File: src/rtl/insn_enc_if.sv
// rtl/insn_enc_if.sv - request/response bundle between an encode client and insn_enc.
interface insn_enc_if #(
    parameter int DWIDTH = 32
);
    logic              req_valid_i;
    logic              req_ready_o;
    logic [6:0]        opcode_i;
    logic [4:0]        rd_i;
    logic [4:0]        rs1_i;
    logic [4:0]        rs2_i;
    logic [2:0]        funct3_i;
    logic [6:0]        funct7_i;
    logic [DWIDTH-1:0] imm_i;
    logic              insn_valid_o;
    logic              insn_ready_i;
    logic [DWIDTH-1:0] insn_o;
    logic              err_o;
    logic [15:0]       count_o;

    modport master (
        output req_valid_i, opcode_i, rd_i, rs1_i, rs2_i, funct3_i, funct7_i, imm_i, insn_ready_i,
        input  req_ready_o, insn_valid_o, insn_o, err_o, count_o
    );

    modport slave (
        input  req_valid_i, opcode_i, rd_i, rs1_i, rs2_i, funct3_i, funct7_i, imm_i, insn_ready_i,
        output req_ready_o, insn_valid_o, insn_o, err_o, count_o
    );
endinterface

File: src/rtl/insn_enc.sv
// rtl/insn_enc.sv - RV32 instruction field packer feeding a small output FIFO.
// Optional immediate range checking is enabled by defining INSN_ENC_RANGE_CHECK_EN.
module insn_enc #(
    parameter int DWIDTH = 32,
    parameter int DEPTH  = 2
) (
    input logic       clk,
    input logic       reset,
    insn_enc_if.slave bus
);
    localparam int AW = (DEPTH > 1) ? $clog2(DEPTH) : 1;

    typedef enum logic [2:0] {
        F_R, F_I, F_SH, F_S, F_B, F_U, F_J, F_BAD
    } fmt_e;

    logic [6:0]        op;
    logic [4:0]        rd, rs1, rs2;
    logic [2:0]        f3;
    logic [6:0]        f7;
    logic [DWIDTH-1:0] imm;
    logic [31:0]       enc;
    fmt_e              fmt;
    logic              enc_err;

    assign op  = bus.opcode_i;
    assign rd  = bus.rd_i;
    assign rs1 = bus.rs1_i;
    assign rs2 = bus.rs2_i;
    assign f3  = bus.funct3_i;
    assign f7  = bus.funct7_i;
    assign imm = bus.imm_i;

    always_comb begin
        enc = 32'h0000_0013;
        fmt = F_BAD;
        case (op)
            7'b0110011: begin
                fmt = F_R;
                enc = {f7, rs2, rs1, f3, rd, op};
            end
            7'b0010011, 7'b0000011, 7'b1100111: begin
                if (op == 7'b0010011 && (f3 == 3'b001 || f3 == 3'b101)) begin
                    fmt = F_SH;
                    enc = {f7, imm[4:0], rs1, f3, rd, op};
                end else begin
                    fmt = F_I;
                    enc = {imm[11:0], rs1, f3, rd, op};
                end
            end
            7'b0100011: begin
                fmt = F_S;
                enc = {imm[11:5], rs2, rs1, f3, imm[4:0], op};
            end
            7'b1100011: begin
                fmt = F_B;
                enc = {imm[12], imm[10:5], rs2, rs1, f3, imm[4:1], imm[11], op};
            end
            7'b0110111, 7'b0010111: begin
                fmt = F_U;
                enc = {imm[31:12], rd, op};
            end
            7'b1101111: begin
                fmt = F_J;
                enc = {imm[20], imm[10:1], imm[11], imm[19:12], rd, op};
            end
            default: begin
                fmt = F_BAD;
                enc = 32'h0000_0013;
            end
        endcase
    end

`ifdef INSN_ENC_RANGE_CHECK_EN
    localparam logic signed [DWIDTH-1:0] I_MIN = -2048;
    localparam logic signed [DWIDTH-1:0] I_MAX = 2047;
    localparam logic signed [DWIDTH-1:0] B_MIN = -4096;
    localparam logic signed [DWIDTH-1:0] B_MAX = 4094;
    localparam logic signed [DWIDTH-1:0] J_MIN = -1048576;
    localparam logic signed [DWIDTH-1:0] J_MAX = 1048574;

    logic signed [DWIDTH-1:0] imm_s;
    logic                     range_err;

    assign imm_s = imm;

    // The instruction is still packed from truncated bits; only the flag changes.
    always_comb begin
        range_err = 1'b0;
        case (fmt)
            F_I, F_S: range_err = (imm_s < I_MIN) || (imm_s > I_MAX);
            F_SH:     range_err = |imm[DWIDTH-1:5];
            F_B:      range_err = (imm_s < B_MIN) || (imm_s > B_MAX) || imm[0];
            F_J:      range_err = (imm_s < J_MIN) || (imm_s > J_MAX) || imm[0];
            F_U:      range_err = |imm[11:0];
            default:  range_err = 1'b0;
        endcase
    end

    assign enc_err = (fmt == F_BAD) || range_err;
`else
    assign enc_err = (fmt == F_BAD);
`endif

    logic [DWIDTH-1:0] insn_mem [DEPTH];
    logic              err_mem  [DEPTH];
    logic [AW-1:0]     wr_ptr_q, wr_ptr_d;
    logic [AW-1:0]     rd_ptr_q, rd_ptr_d;
    logic [AW:0]       occ_q, occ_d;
    logic [15:0]       count_q, count_d;
    logic              full, empty, push, pop;

    assign full  = (occ_q == (AW+1)'(DEPTH));
    assign empty = (occ_q == '0);
    assign push  = bus.req_valid_i && bus.req_ready_o;
    assign pop   = !empty && bus.insn_ready_i;

    // Ready is gated by the raw reset so it drops without waiting for a clock.
    assign bus.req_ready_o  = !reset && !full;
    assign bus.insn_valid_o = !empty;
    assign bus.insn_o       = empty ? '0 : insn_mem[rd_ptr_q];
    assign bus.err_o        = empty ? 1'b0 : err_mem[rd_ptr_q];
    assign bus.count_o      = count_q;

    always_comb begin
        wr_ptr_d = push ? wr_ptr_q + 1'b1 : wr_ptr_q;
        rd_ptr_d = pop  ? rd_ptr_q + 1'b1 : rd_ptr_q;
        count_d  = push ? count_q + 16'd1 : count_q;
        occ_d    = occ_q;
        if (push && !pop) begin
            occ_d = occ_q + 1'b1;
        end else if (pop && !push) begin
            occ_d = occ_q - 1'b1;
        end
    end

    always_ff @(posedge clk or posedge reset) begin
        if (reset) begin
            wr_ptr_q <= '0;
            rd_ptr_q <= '0;
            occ_q    <= '0;
            count_q  <= '0;
        end else begin
            wr_ptr_q <= wr_ptr_d;
            rd_ptr_q <= rd_ptr_d;
            occ_q    <= occ_d;
            count_q  <= count_d;
        end
    end

    always_ff @(posedge clk) begin
        if (push) begin
            insn_mem[wr_ptr_q] <= DWIDTH'(enc);
            err_mem[wr_ptr_q]  <= enc_err;
        end
    end
endmodule

File: src/flat_wrapper.sv
// flat-port wrapper written by rule: the top's interface ports become plain ports
module insn_enc_flat 
#(
    parameter int DWIDTH = 32,
    parameter int DEPTH  = 2
)
  (clk, reset, bus_req_valid_i, bus_opcode_i, bus_rd_i, bus_rs1_i, bus_rs2_i, bus_funct3_i, bus_funct7_i, bus_imm_i, bus_insn_ready_i, bus_req_ready_o, bus_insn_valid_o, bus_insn_o, bus_err_o, bus_count_o);
  insn_enc_if #(.DWIDTH(DWIDTH)) bus_i ();
  input logic clk;
  input logic reset;
  input wire logic [$bits(bus_i.req_valid_i)-1:0] bus_req_valid_i;
  input wire logic [$bits(bus_i.opcode_i)-1:0] bus_opcode_i;
  input wire logic [$bits(bus_i.rd_i)-1:0] bus_rd_i;
  input wire logic [$bits(bus_i.rs1_i)-1:0] bus_rs1_i;
  input wire logic [$bits(bus_i.rs2_i)-1:0] bus_rs2_i;
  input wire logic [$bits(bus_i.funct3_i)-1:0] bus_funct3_i;
  input wire logic [$bits(bus_i.funct7_i)-1:0] bus_funct7_i;
  input wire logic [$bits(bus_i.imm_i)-1:0] bus_imm_i;
  input wire logic [$bits(bus_i.insn_ready_i)-1:0] bus_insn_ready_i;
  output wire logic [$bits(bus_i.req_ready_o)-1:0] bus_req_ready_o;
  output wire logic [$bits(bus_i.insn_valid_o)-1:0] bus_insn_valid_o;
  output wire logic [$bits(bus_i.insn_o)-1:0] bus_insn_o;
  output wire logic [$bits(bus_i.err_o)-1:0] bus_err_o;
  output wire logic [$bits(bus_i.count_o)-1:0] bus_count_o;
  assign bus_i.req_valid_i = bus_req_valid_i;
  assign bus_i.opcode_i = bus_opcode_i;
  assign bus_i.rd_i = bus_rd_i;
  assign bus_i.rs1_i = bus_rs1_i;
  assign bus_i.rs2_i = bus_rs2_i;
  assign bus_i.funct3_i = bus_funct3_i;
  assign bus_i.funct7_i = bus_funct7_i;
  assign bus_i.imm_i = bus_imm_i;
  assign bus_i.insn_ready_i = bus_insn_ready_i;
  assign bus_req_ready_o = bus_i.req_ready_o;
  assign bus_insn_valid_o = bus_i.insn_valid_o;
  assign bus_insn_o = bus_i.insn_o;
  assign bus_err_o = bus_i.err_o;
  assign bus_count_o = bus_i.count_o;
  insn_enc #(.DWIDTH(DWIDTH), .DEPTH(DEPTH)) u_core (.clk(clk), .reset(reset), .bus(bus_i));
endmodule
File: config.mk
export PLATFORM = ihp-sg13g2
export DESIGN_NAME = insn_enc_flat
export DESIGN_NICKNAME = d
export VERILOG_FILES = /design/src/rtl/insn_enc_if.sv /design/src/rtl/insn_enc.sv /design/src/flat_wrapper.sv
export SDC_FILE = /design/constraint.sdc
export NUM_CORES = 1
export LEC_CHECK = 0
export BUFFER_PORTS_ARGS = -buffer_cell sg13g2_buf_2
export CORE_MARGIN = 25
export CORE_UTILIZATION = 30
export CTS_CLUSTER_SIZE = 4
export DETAILED_ROUTE_END_ITERATION = 12
export GPL_ROUTABILITY_DRIVEN = 0
export GPL_TIMING_DRIVEN = 0
export PLACE_DENSITY_LB_ADDON = 0.25
export SLEW_MARGIN = 15
export SYNTH_ARGS = -nofsm -noshare
export SYNTH_HDL_FRONTEND = slang
export SYNTH_SLANG_ARGS = --single-unit
File: constraint.sdc
create_clock -name clk -period 1.27 [get_ports clk]
set_input_delay 0.0635 -clock clk [delete_from_list [all_inputs] [get_ports clk]]
set_output_delay 0.0635 -clock clk [all_outputs]
set_load 0.01 [all_outputs]
==> results of run 1 <==
## flip-flops by register name, indices dropped and copies added, names as in the netlist
| register | cells |
|---|---|
| u_core.rd_ptr_q | 1 |
| u_core.wr_ptr_q | 1 |
| u_core.insn_mem | 60 |
| u_core.occ_q | 2 |
| u_core.err_mem | 2 |
| u_core.bus.count_o | 16 |
## power breakdown
| part | internal [uW] | switching, uW |
|---|---|---|
| Combinational | 1330 | 1280 |
| Clock | 1920 | 881 |
| Sequential | 4260 | 220 |
## layer usage
layer   GRT usage [%]  vias to the layer above
Metal5              0                        -
Metal4          0.193                        2
Metal3           11.1                       55
Metal2           16.1                     1923
Metal1              -                     2246
## per-stage QoR
step | total power, uW | instance area, um2 | util [%]
after floorplan | 5670 | 8480 | -
after global placement | 6500 | 9530 | 36.8
after detailed placement | 6660 | 9750 | 37.6
after CTS | 9850 | 11300 | 43.5
after global routing | 10400 | 11500 | 44.2
final | 9880 | 11500 | 44.2
## cell usage in the layout, fill, tap and decap left out, drive strengths merged
cell type	count
a21o	12
xor2	4
tiehi	62
nor2b	4
inv	28
dlygate4sd3	24
a21oi	47
or2	2
mux2	6
nor4	4
and2	4
dfrbpq	82
xnor2	16
nand3	13
and4	4
o21ai	55
a22oi	28
nand3b	4
a221oi	4
nand2b	36
or3	1
buf	209
and3	5
nor3	11
nor2	23
nand2	76
nand4	3
## path summary, 6_finish.rpt
path                                                    start                            endpoint  slack [ps]  cells after the start
max                         u_core.bus.count_o[5]$_DFFE_PP0P_  u_core.bus.count_o[15]$_DFFE_PP0P_          70                      5
max reg2reg                 u_core.bus.count_o[5]$_DFFE_PP0P_  u_core.bus.count_o[15]$_DFFE_PP0P_          70                      5
min in group asynchronous                               reset   u_core.bus.count_o[8]$_DFFE_PP0P_         180                      3
min reg2reg                u_core.bus.count_o[15]$_DFFE_PP0P_  u_core.bus.count_o[15]$_DFFE_PP0P_         270                      1
max in group asynchronous                               reset         u_core.wr_ptr_q$_DFFE_PP0P_         790                      4
min                                               bus_rd_i[4]    u_core.insn_mem[1][11]$_DFFE_PP_          40                      3
## cells by family (layout without fill, tap and decap cells)
logic type	after synthesis	in the layout	share of synthesized area, %
buffers and inverters	52	261	5.87
and+or+nand+nor	190	190	21.1
xor gates and xnor gates	20	20	3.61
DFF	82	82	50.0
AOI/OAI and AO/OA	146	146	17.9
muxes	6	6	1.40
other	1	62	0.0903
## critical path, cell delays in order, from the launching register on
cell and delay, ps:
dfrbpq_1 230, and3_1 180, and4_1 190, and4_1 220
nand4_1 140, xnor2_1 120
## area by class of cell
type	count	area, um2
clock buffer	17	749
timing repair buffer	180	2040
multi-input combinational	362	3590
sequential	82	4020
tie	62	450
fill	1590	14500
clock inverter	14	76.2
buffer	36	454
inverter	14	76.2
## repair_timing
action | 4_1_cts | 5_1_grt
setup buffers | 5 | 6
pin swaps | 4 | 12
endpoints found under the setup margin | 84 | 64
hold buffers | 24 | 0
endpoints found under the hold margin | 32 | 0
resized for setup | 51 | 20
==> metrics.csv, run 1 <==
metric,value,unit
status,finished with violations,
violations,fanout limit,
required,1450,ps
synth_flop_cell,dfrbpq_1,
drt-initial-drc-count,166,
grt_max_degree,17,
hpwlAfterDp,17700,um
postRouteAntennaNets,0,
drt_first_pass_iters,4,
worst_pin_slew,361,ps
root_buffer,buf_8,
synth_top_cell_area_share,50.0,%
cts_tree,built,
yosysTopAreaCell,dfrbpq_1,
min_path_type,in -> reg,
vias,4226,
start_util,31.0,%
critPathMaxFanout,5,
syn_inst,497,
final-setup-viol-count,0,
drv_fanout,1,
fmax,0.832,GHz
power.density,863,nW/um2
layout_min_cycle_time,1200,ps
fin_setup_tns,0,ps
yosysMostFrequentCell,dfrbpq_1,
arrival,1380,ps
top_layer,Metal5,
num_rows,42,
pre_cts_ws,-427,ps
drc,0,
dieHeight,214,um
track_usage,6.71,%
port-buffer-count,116,
grt_pass1_vias,4530,
cts_htree_levels,4,
slew_viol_final,0,
wl_metal2,11800,um
synth_seq_area_share,50.0,%
wl_metal3,10300,um
vias_per_cell,5.51,
final_nets,823,
clkTransAtPathRegs,30,ps
dpl.cell_count,703,
hold_violations,0,
yosys_register_bits,82,
vdd_drop_max,19.5,mV
finalCritPeriodShare,94.6,%
antenna_found_initial,0,
wl_metal4,491,um
stdcell_count,767,
setup_ws,68.5,ps
synthDistinctLibCells,36,
avgSynthCellArea,16.2,um2
io_pins,119,
postRouteWirelength,22700,um
drive_gt1_share,27.2,%
post_drt_wl_per_cell,29.6,um
startpoint_type,flop,
synth_common_cells,"dfrbpq_1, nand2_1, o21ai_1, a21oi_1, nand2b_1",
worstSetupEndpointType,flop,
grt_pass1_wl,33400,um
mappedNetlistArea,8040,um2
clk_latency,300,ps
grt.overflow.total,0,
cap_violations,0,
antennaDiodeCount,0,
coreArea,25900,um2
worstSetupPathType,reg -> reg,
rsz0062_at_grt,yes,
area_growth,42.5,%
hold_slack,36.3,ps
tap_cells,0,
ys_warn_count,1,
synth.area.top_cells,"dfrbpq_1, nand2_1, o21ai_1",
cts.path.max_buffers,2,
cts_inserted_buffers,17,
slew_headroom,85.6,%
die_w,214,um
fin_worst_skew,2.51,ps
die-area,45700,um2
leakagePower,0.980,uW
cts_sinks,82,
Power figures use the tool's default switching activity.
==> inputs of run 2 (changes only) <==
--- a/config.mk
+++ b/config.mk
@@ -13,7 +13,7 @@
 export GPL_ROUTABILITY_DRIVEN = 0
 export GPL_TIMING_DRIVEN = 0
 export PLACE_DENSITY_LB_ADDON = 0.25
-export SLEW_MARGIN = 15
+export SLEW_MARGIN = 10
 export SYNTH_ARGS = -nofsm -noshare
 export SYNTH_HDL_FRONTEND = slang
 export SYNTH_SLANG_ARGS = --single-unit
==> constraint.sdc (replaced) <==
create_clock -name clk -period 1.18 [get_ports clk]
set_input_delay 0.059 -clock clk [delete_from_list [all_inputs] [get_ports clk]]
set_output_delay 0.059 -clock clk [all_outputs]
set_load 0.01 [all_outputs]
==> run 2 against run 1 <==
The flow still finishes with violations (fanout limit). Clock power increased by 7.9%. Critical path depth is 1 higher. Register-to-register slack worse by 50 ps. Via count grew 1.6%. Critical endpoint unchanged.
==> metrics.csv, run 2 (synthesis gave the netlist of run 1 again) <==
metric,value,unit,change
metal4_usage,0.116,%,-0.077 points
track_usage,6.80,%,+0.089 points
die_w,214,um,unchanged
grt-busiest-layer,Metal2,,
clkTransAtPathRegs,30,ps,about the same
violations,fanout limit,,
root_buffer,buf_8,,
finalCritPeriodShare,98.5,%,+3.9 points
drv_fanout,1,,unchanged
grt_pass1_vias,4605,,+1.7%
use_metal2,16.5,%,+0.39 points
hold_violations,0,,unchanged
largest-register,u_core.insn_mem,,
crit_slowest_cell,and4_1,,
area_growth,49.9,%,
worst_pin_slew,371,ps,+9.84 ps
cts_inserted_buffers,17,,unchanged
die-area,45700,um2,unchanged
min_to,u_core.insn_mem[1][11]$_DFFE_PP_,,
leakagePower,0.957,uW,-2.3%
final-setup-viol-count,0,,unchanged
fmax,0.860,GHz,+3.4%
vdd_drop_max,23.4,mV,+20%
status,finished with violations,,
port-buffer-count,116,,unchanged
io_pins,119,,unchanged
slew_viol_final,0,,unchanged
hpwlAfterDp,17700,um,unchanged
layout_commonest_cell,buf_2,,
min-delay-start,bus_rd_i[4],,
drc,0,,unchanged
r2r_start,u_core.occ_q[1]$_DFFE_PP0P_,,
min_path_cells,3,,unchanged
coreArea,25900,um2,unchanged
worstSetupPathType,reg -> reg,,
crit_chain,"nor2b_2, buf_8, nor4_2, and4_1, nand4_1, xnor2_1",,
layout_min_cycle_time,1160,ps,-39.3 ps
cp_slowest_stage_delay,240,ps,about the same
slew_headroom,85.2,%,-0.39 points
num_rows,42,,unchanged
drt-initial-drc-count,148,,-11%
layout_common_cells,"buf_2, dfrbpq_1, nand2_1",,
startpoint_type,flop,,
arrival,1340,ps,-40 ps
post_drt_wl_per_cell,29.3,um,-0.78%
vias,4292,,+1.6%
wl_metal2,12200,um,+3.3%
grt.overflow.total,0,,unchanged
tap_cells,0,,unchanged
drive_gt1_share,31.3,%,+4.1 points
antenna_found_initial,0,,unchanged
critPathMaxFanout,5,,unchanged
grt_pass1_wl,34000,um,+1.6%
dpl.cell_count,703,,unchanged
ff2ff_setup_slack,20,ps,-50 ps
final_nets,844,,+2.6%
wl_metal4,530,um,+7.9%
rsz0062_at_grt,yes,,
power.density,948,nW/um2,+9.9%
cts.path.max_buffers,2,,unchanged
cts_tree,built,,
worstSetupEndpointType,flop,,
dieHeight,214,um,unchanged
wl_metal3,10400,um,+0.24%
reg2reg_depth,6,,+1
grt_max_degree,17,,unchanged
crit_family,simple AND/OR/NAND/NOR gates,,
postRouteWirelength,23100,um,+1.9%
start_util,31.0,%,unchanged
r2r-end,u_core.bus.count_o[15]$_DFFE_PP0P_,,
required,1360,ps,-90 ps
cap_violations,0,,unchanged
postRouteAntennaNets,0,,unchanged
fin_setup_tns,0,ps,unchanged
cts_sinks,82,,unchanged
drt_first_pass_iters,4,,unchanged
cts_htree_levels,4,,unchanged
antennaDiodeCount,0,,unchanged
use_metal3,11.2,%,+0.076 points
cp.buffers_inverters,1,,+1
fin_worst_skew,2.58,ps,+0.0669 ps
vias_per_cell,5.45,,-1.1%
stdcell_count,788,,+2.7%
largest_reg_flops,60,,unchanged
min_path_type,in -> reg,,
clk_latency,300,ps,about the same
[run 2: cell count changes in the layout (fill, tap and decap cells not counted), moves of 3 or more]
cell      previous run  this run
a21oi_1             40        27
buf_16              17        21
buf_4               14         8
nand2_1             74        69
dfrbpq_1            80        77
a21oi_2              7        20
buf_8               21        35
nand2_2              2         7
dfrbpq_2             2         5
buf_1               26        32
buf_2              131       134
[run 2: power breakdown]
group          internal, uW  switching (uW)  total [uW]
Clock                  2060             956        3020
Sequential             4600             246        4850
Combinational          2010            1550        3560
Total                  8670            2750       11400
[run 2: layout make-up]
cell class | instances | area (um2)
clock inverter | 14 | 76.2
fill | 1553 | 13900
inverter | 14 | 78.0
tie | 62 | 450
buffer | 33 | 552
multi-input combinational | 362 | 3680
timing repair buffer | 204 | 2430
clock buffer | 17 | 749
sequential | 82 | 4030
[run 2: worst max path at each step]
| stage | start | to | cells after the start |
|---|---|---|---|
| floorplan | u_core.bus.count_o[5]$_DFFE_PP0P_ | u_core.bus.count_o[15]$_DFFE_PP0P_ | 6 |
| global placement | u_core.occ_q[0]$_DFFE_PP0P_ | u_core.bus.count_o[15]$_DFFE_PP0P_ | 8 |
| detailed placement | u_core.occ_q[0]$_DFFE_PP0P_ | u_core.insn_mem[0][22]$_DFFE_PP_ | 10 |
| global route | u_core.occ_q[1]$_DFFE_PP0P_ | u_core.bus.count_o[15]$_DFFE_PP0P_ | 6 |
| CTS | u_core.occ_q[0]$_DFFE_PP0P_ | bus_insn_o[16] | 8 |
| finish | u_core.occ_q[1]$_DFFE_PP0P_ | u_core.bus.count_o[15]$_DFFE_PP0P_ | 6 |
[run 2: metrics by stage]
step | total power (uW) | cell area [um2] | worst slack (ps) | hold WS, ps | util (%)
floorplan | 6100 | 8480 | 23.6 | 140 | -
global placement | 7000 | 9530 | -82.0 | 222 | 36.8
detailed placement | 7170 | 9750 | -517 | 230 | 37.6
CTS | 11200 | 11700 | -16.4 | 8.19 | 45.3
global route | 12000 | 12000 | -72.6 | 23.0 | 46.5
finish | 11400 | 12000 | 17.8 | 31.4 | 46.5
[run 2: what timing repair did]
action                                 4_1_cts  5_1_grt
pin swaps                                   13       22
setup endpoints to repair                   94       77
setup buffers                               25       11
endpoints found under the hold margin       32        0
hold buffers                                24        0
resized for setup                           84       46
[run 2: tightest hold or removal path, cell delays in order]
cell and delay [ps]:
buf_2 60, a22oi_1 90, a21oi_1 80
[run 2: layer usage]
layer | share of wire [%] | vias up
Metal5 | 0 | -
Metal4 | 2.3 | 0
Metal3 | 45 | 75
Metal2 | 53 | 1922
Metal1 | - | 2295
==> inputs of run 3 (changes only) <==
--- a/config.mk
+++ b/config.mk
@@ -11,7 +11,6 @@
 export CTS_CLUSTER_SIZE = 4
 export DETAILED_ROUTE_END_ITERATION = 12
 export GPL_ROUTABILITY_DRIVEN = 0
-export GPL_TIMING_DRIVEN = 0
 export PLACE_DENSITY_LB_ADDON = 0.25
 export SLEW_MARGIN = 10
 export SYNTH_ARGS = -nofsm -noshare
==> run 3 against run 2 <==
The run still ends with fanout limit unresolved. Via count fell by 2.7%. Clock skew rose by 4.4 ps. Hold slack improved by 0.72 ps. Largest power group unchanged.
==> metrics.csv, run 3 (synthesis gave the netlist of run 1 again) <==
metric,value,unit,change
post_drt_wl_per_cell,26.6,um,-9.4%
final_nets,830,,-1.7%
postRouteWirelength,20600,um,-11%
layout_commonest_cell,buf_2,,
power.density,923,nW/um2,-2.7%
grt_pass1_vias,4482,,-2.7%
finalCritPeriodShare,95.7,%,-2.8 points
cts_sinks,82,,unchanged
dieHeight,214,um,unchanged
drc,0,,unchanged
die_w,214,um,unchanged
largest-register,u_core.insn_mem,,
grt_max_degree,17,,unchanged
pre_cts_ws,-53.9,ps,+463 ps
hold_violations,0,,unchanged
area_growth,39.4,%,
cts_tree,built,,
violations,fanout limit,,
port-buffer-count,118,,+1.7%
cts_htree_levels,4,,unchanged
leakagePower,0.987,uW,+3.1%
die-area,45700,um2,unchanged
clk_latency,300,ps,about the same
status,finished with violations,,
required,1120,ps,-240 ps
track_usage,6.07,%,-0.73 points
drt_first_pass_iters,4,,unchanged
slew_viol_final,0,,unchanged
reg2reg_depth,7,,+1
setup_ws,50.5,ps,+32.7 ps
cts_inserted_buffers,17,,unchanged
antennaDiodeCount,0,,unchanged
largest_reg_flops,60,,unchanged
arrival,1070,ps,-270 ps
vias,4174,,-2.7%
grt.overflow.total,0,,unchanged
start_util,31.0,%,unchanged
coreArea,25900,um2,unchanged
final-setup-viol-count,0,,unchanged
postRouteAntennaNets,0,,unchanged
cts.path.max_buffers,2,,unchanged
layout_min_cycle_time,1130,ps,-32.7 ps
min_path_cells,3,,unchanged
io_pins,119,,unchanged
worst_pin_slew,268,ps,-103 ps
min_path_type,in -> reg,,
drive_gt1_share,24.7,%,-6.7 points
root_buffer,buf_8,,
hold_slack,32.1,ps,+0.719 ps
antenna_found_initial,0,,unchanged
drt-initial-drc-count,190,,+28%
slew_headroom,89.3,%,+4.1 points
clkTransAtPathRegs,30,ps,about the same
vdd_drop_max,10.0,mV,-57%
worstSetupEndpointType,output pin,,
critPathMaxFanout,7,,+2
fin_worst_skew,7.01,ps,+4.43 ps
fmax,0.885,GHz,+2.9%
grt_pass1_wl,30900,um,-8.9%
rsz0062_at_grt,yes,,
num_rows,42,,unchanged
hpwlAfterDp,16600,um,-6.5%
cap_violations,0,,unchanged
tap_cells,0,,unchanged
startpoint_type,flop,,
worstSetupPathType,reg -> out,,
drv_fanout,1,,unchanged
layout_common_cells,"buf_2, dfrbpq_1, nand2_1",,
vias_per_cell,5.39,,-0.99%
run 3: metrics by stage:
stage	util, %	area, um2	cells	TNS (ps)	power, uW
2_1_floorplan	-	8480	558	0	6100
3_3_place_gp	37.8	9800	713	-79.9	7030
3_5_place_dp	37.8	9800	713	-497	7100
4_1_cts	42.6	11000	767	0	10300
5_1_grt	43.3	11200	774	-398	10800
6_report	43.3	11200	774	0	10300
run 3: what timing repair did:
item	CTS	global route
gates cloned	0	0
pin swaps	1	7
setup buffers	0	7
hold buffers	23	0
endpoints found under the hold margin	30	0
resized for setup	15	19
endpoints found under the setup margin	29	58
run 3: path summary, 6_finish.rpt:
check | slack, ps | to | start
worst min-delay path | 30 | u_core.insn_mem[0][11]$_DFFE_PP_ | bus_rd_i[4]
worst max register to register | 100 | u_core.insn_mem[1][3]$_DFFE_PP_ | u_core.occ_q[0]$_DFFE_PP0P_
worst max-delay path | 50 | bus_insn_o[23] | u_core.occ_q[1]$_DFFE_PP0P_
max in group asynchronous | 790 | u_core.rd_ptr_q$_DFFE_PP0P_ | reset
worst min register to register | 280 | u_core.bus.count_o[15]$_DFFE_PP0P_ | u_core.bus.count_o[15]$_DFFE_PP0P_
min in group asynchronous | 90 | u_core.bus.count_o[6]$_DFFE_PP0P_ | reset
run 3: final cells by class:
cell class / count / area, um2
repair buffers: 223 / 2280
fillers: 1612 / 14700
clock inverters: 14 / 76.2
inverters: 14 / 76.2
flip-flops and latches: 82 / 4020
multi-input cells: 362 / 3560
clock buffers: 17 / 749
tie cells: 62 / 450
run 3: worst max-delay path, cell delays in order, from the launching register on:
cell and delay, ps:
dfrbpq_1 180, buf_2 90, nor2_2 120, buf_8 120
buf_4 110, a21oi_1 50, buf_2 100
run 3: power by group:
group          internal [uW]  total [uW]  switching (uW)
Combinational           1250        2510            1260
Sequential              4590        4810             225
Clock                   2060        3010             950
run 3: layer usage:
layer   routed length, um  vias to the layer above  GRT usage (%)  part of all wire [%]
Metal1                  -                     2252              -                     -
Metal4                203                        0              0                  0.99
Metal2              11100                     1883           14.9                    54
Metal5                  0                        -              0                     0
Metal3               9270                       39           9.86                    45
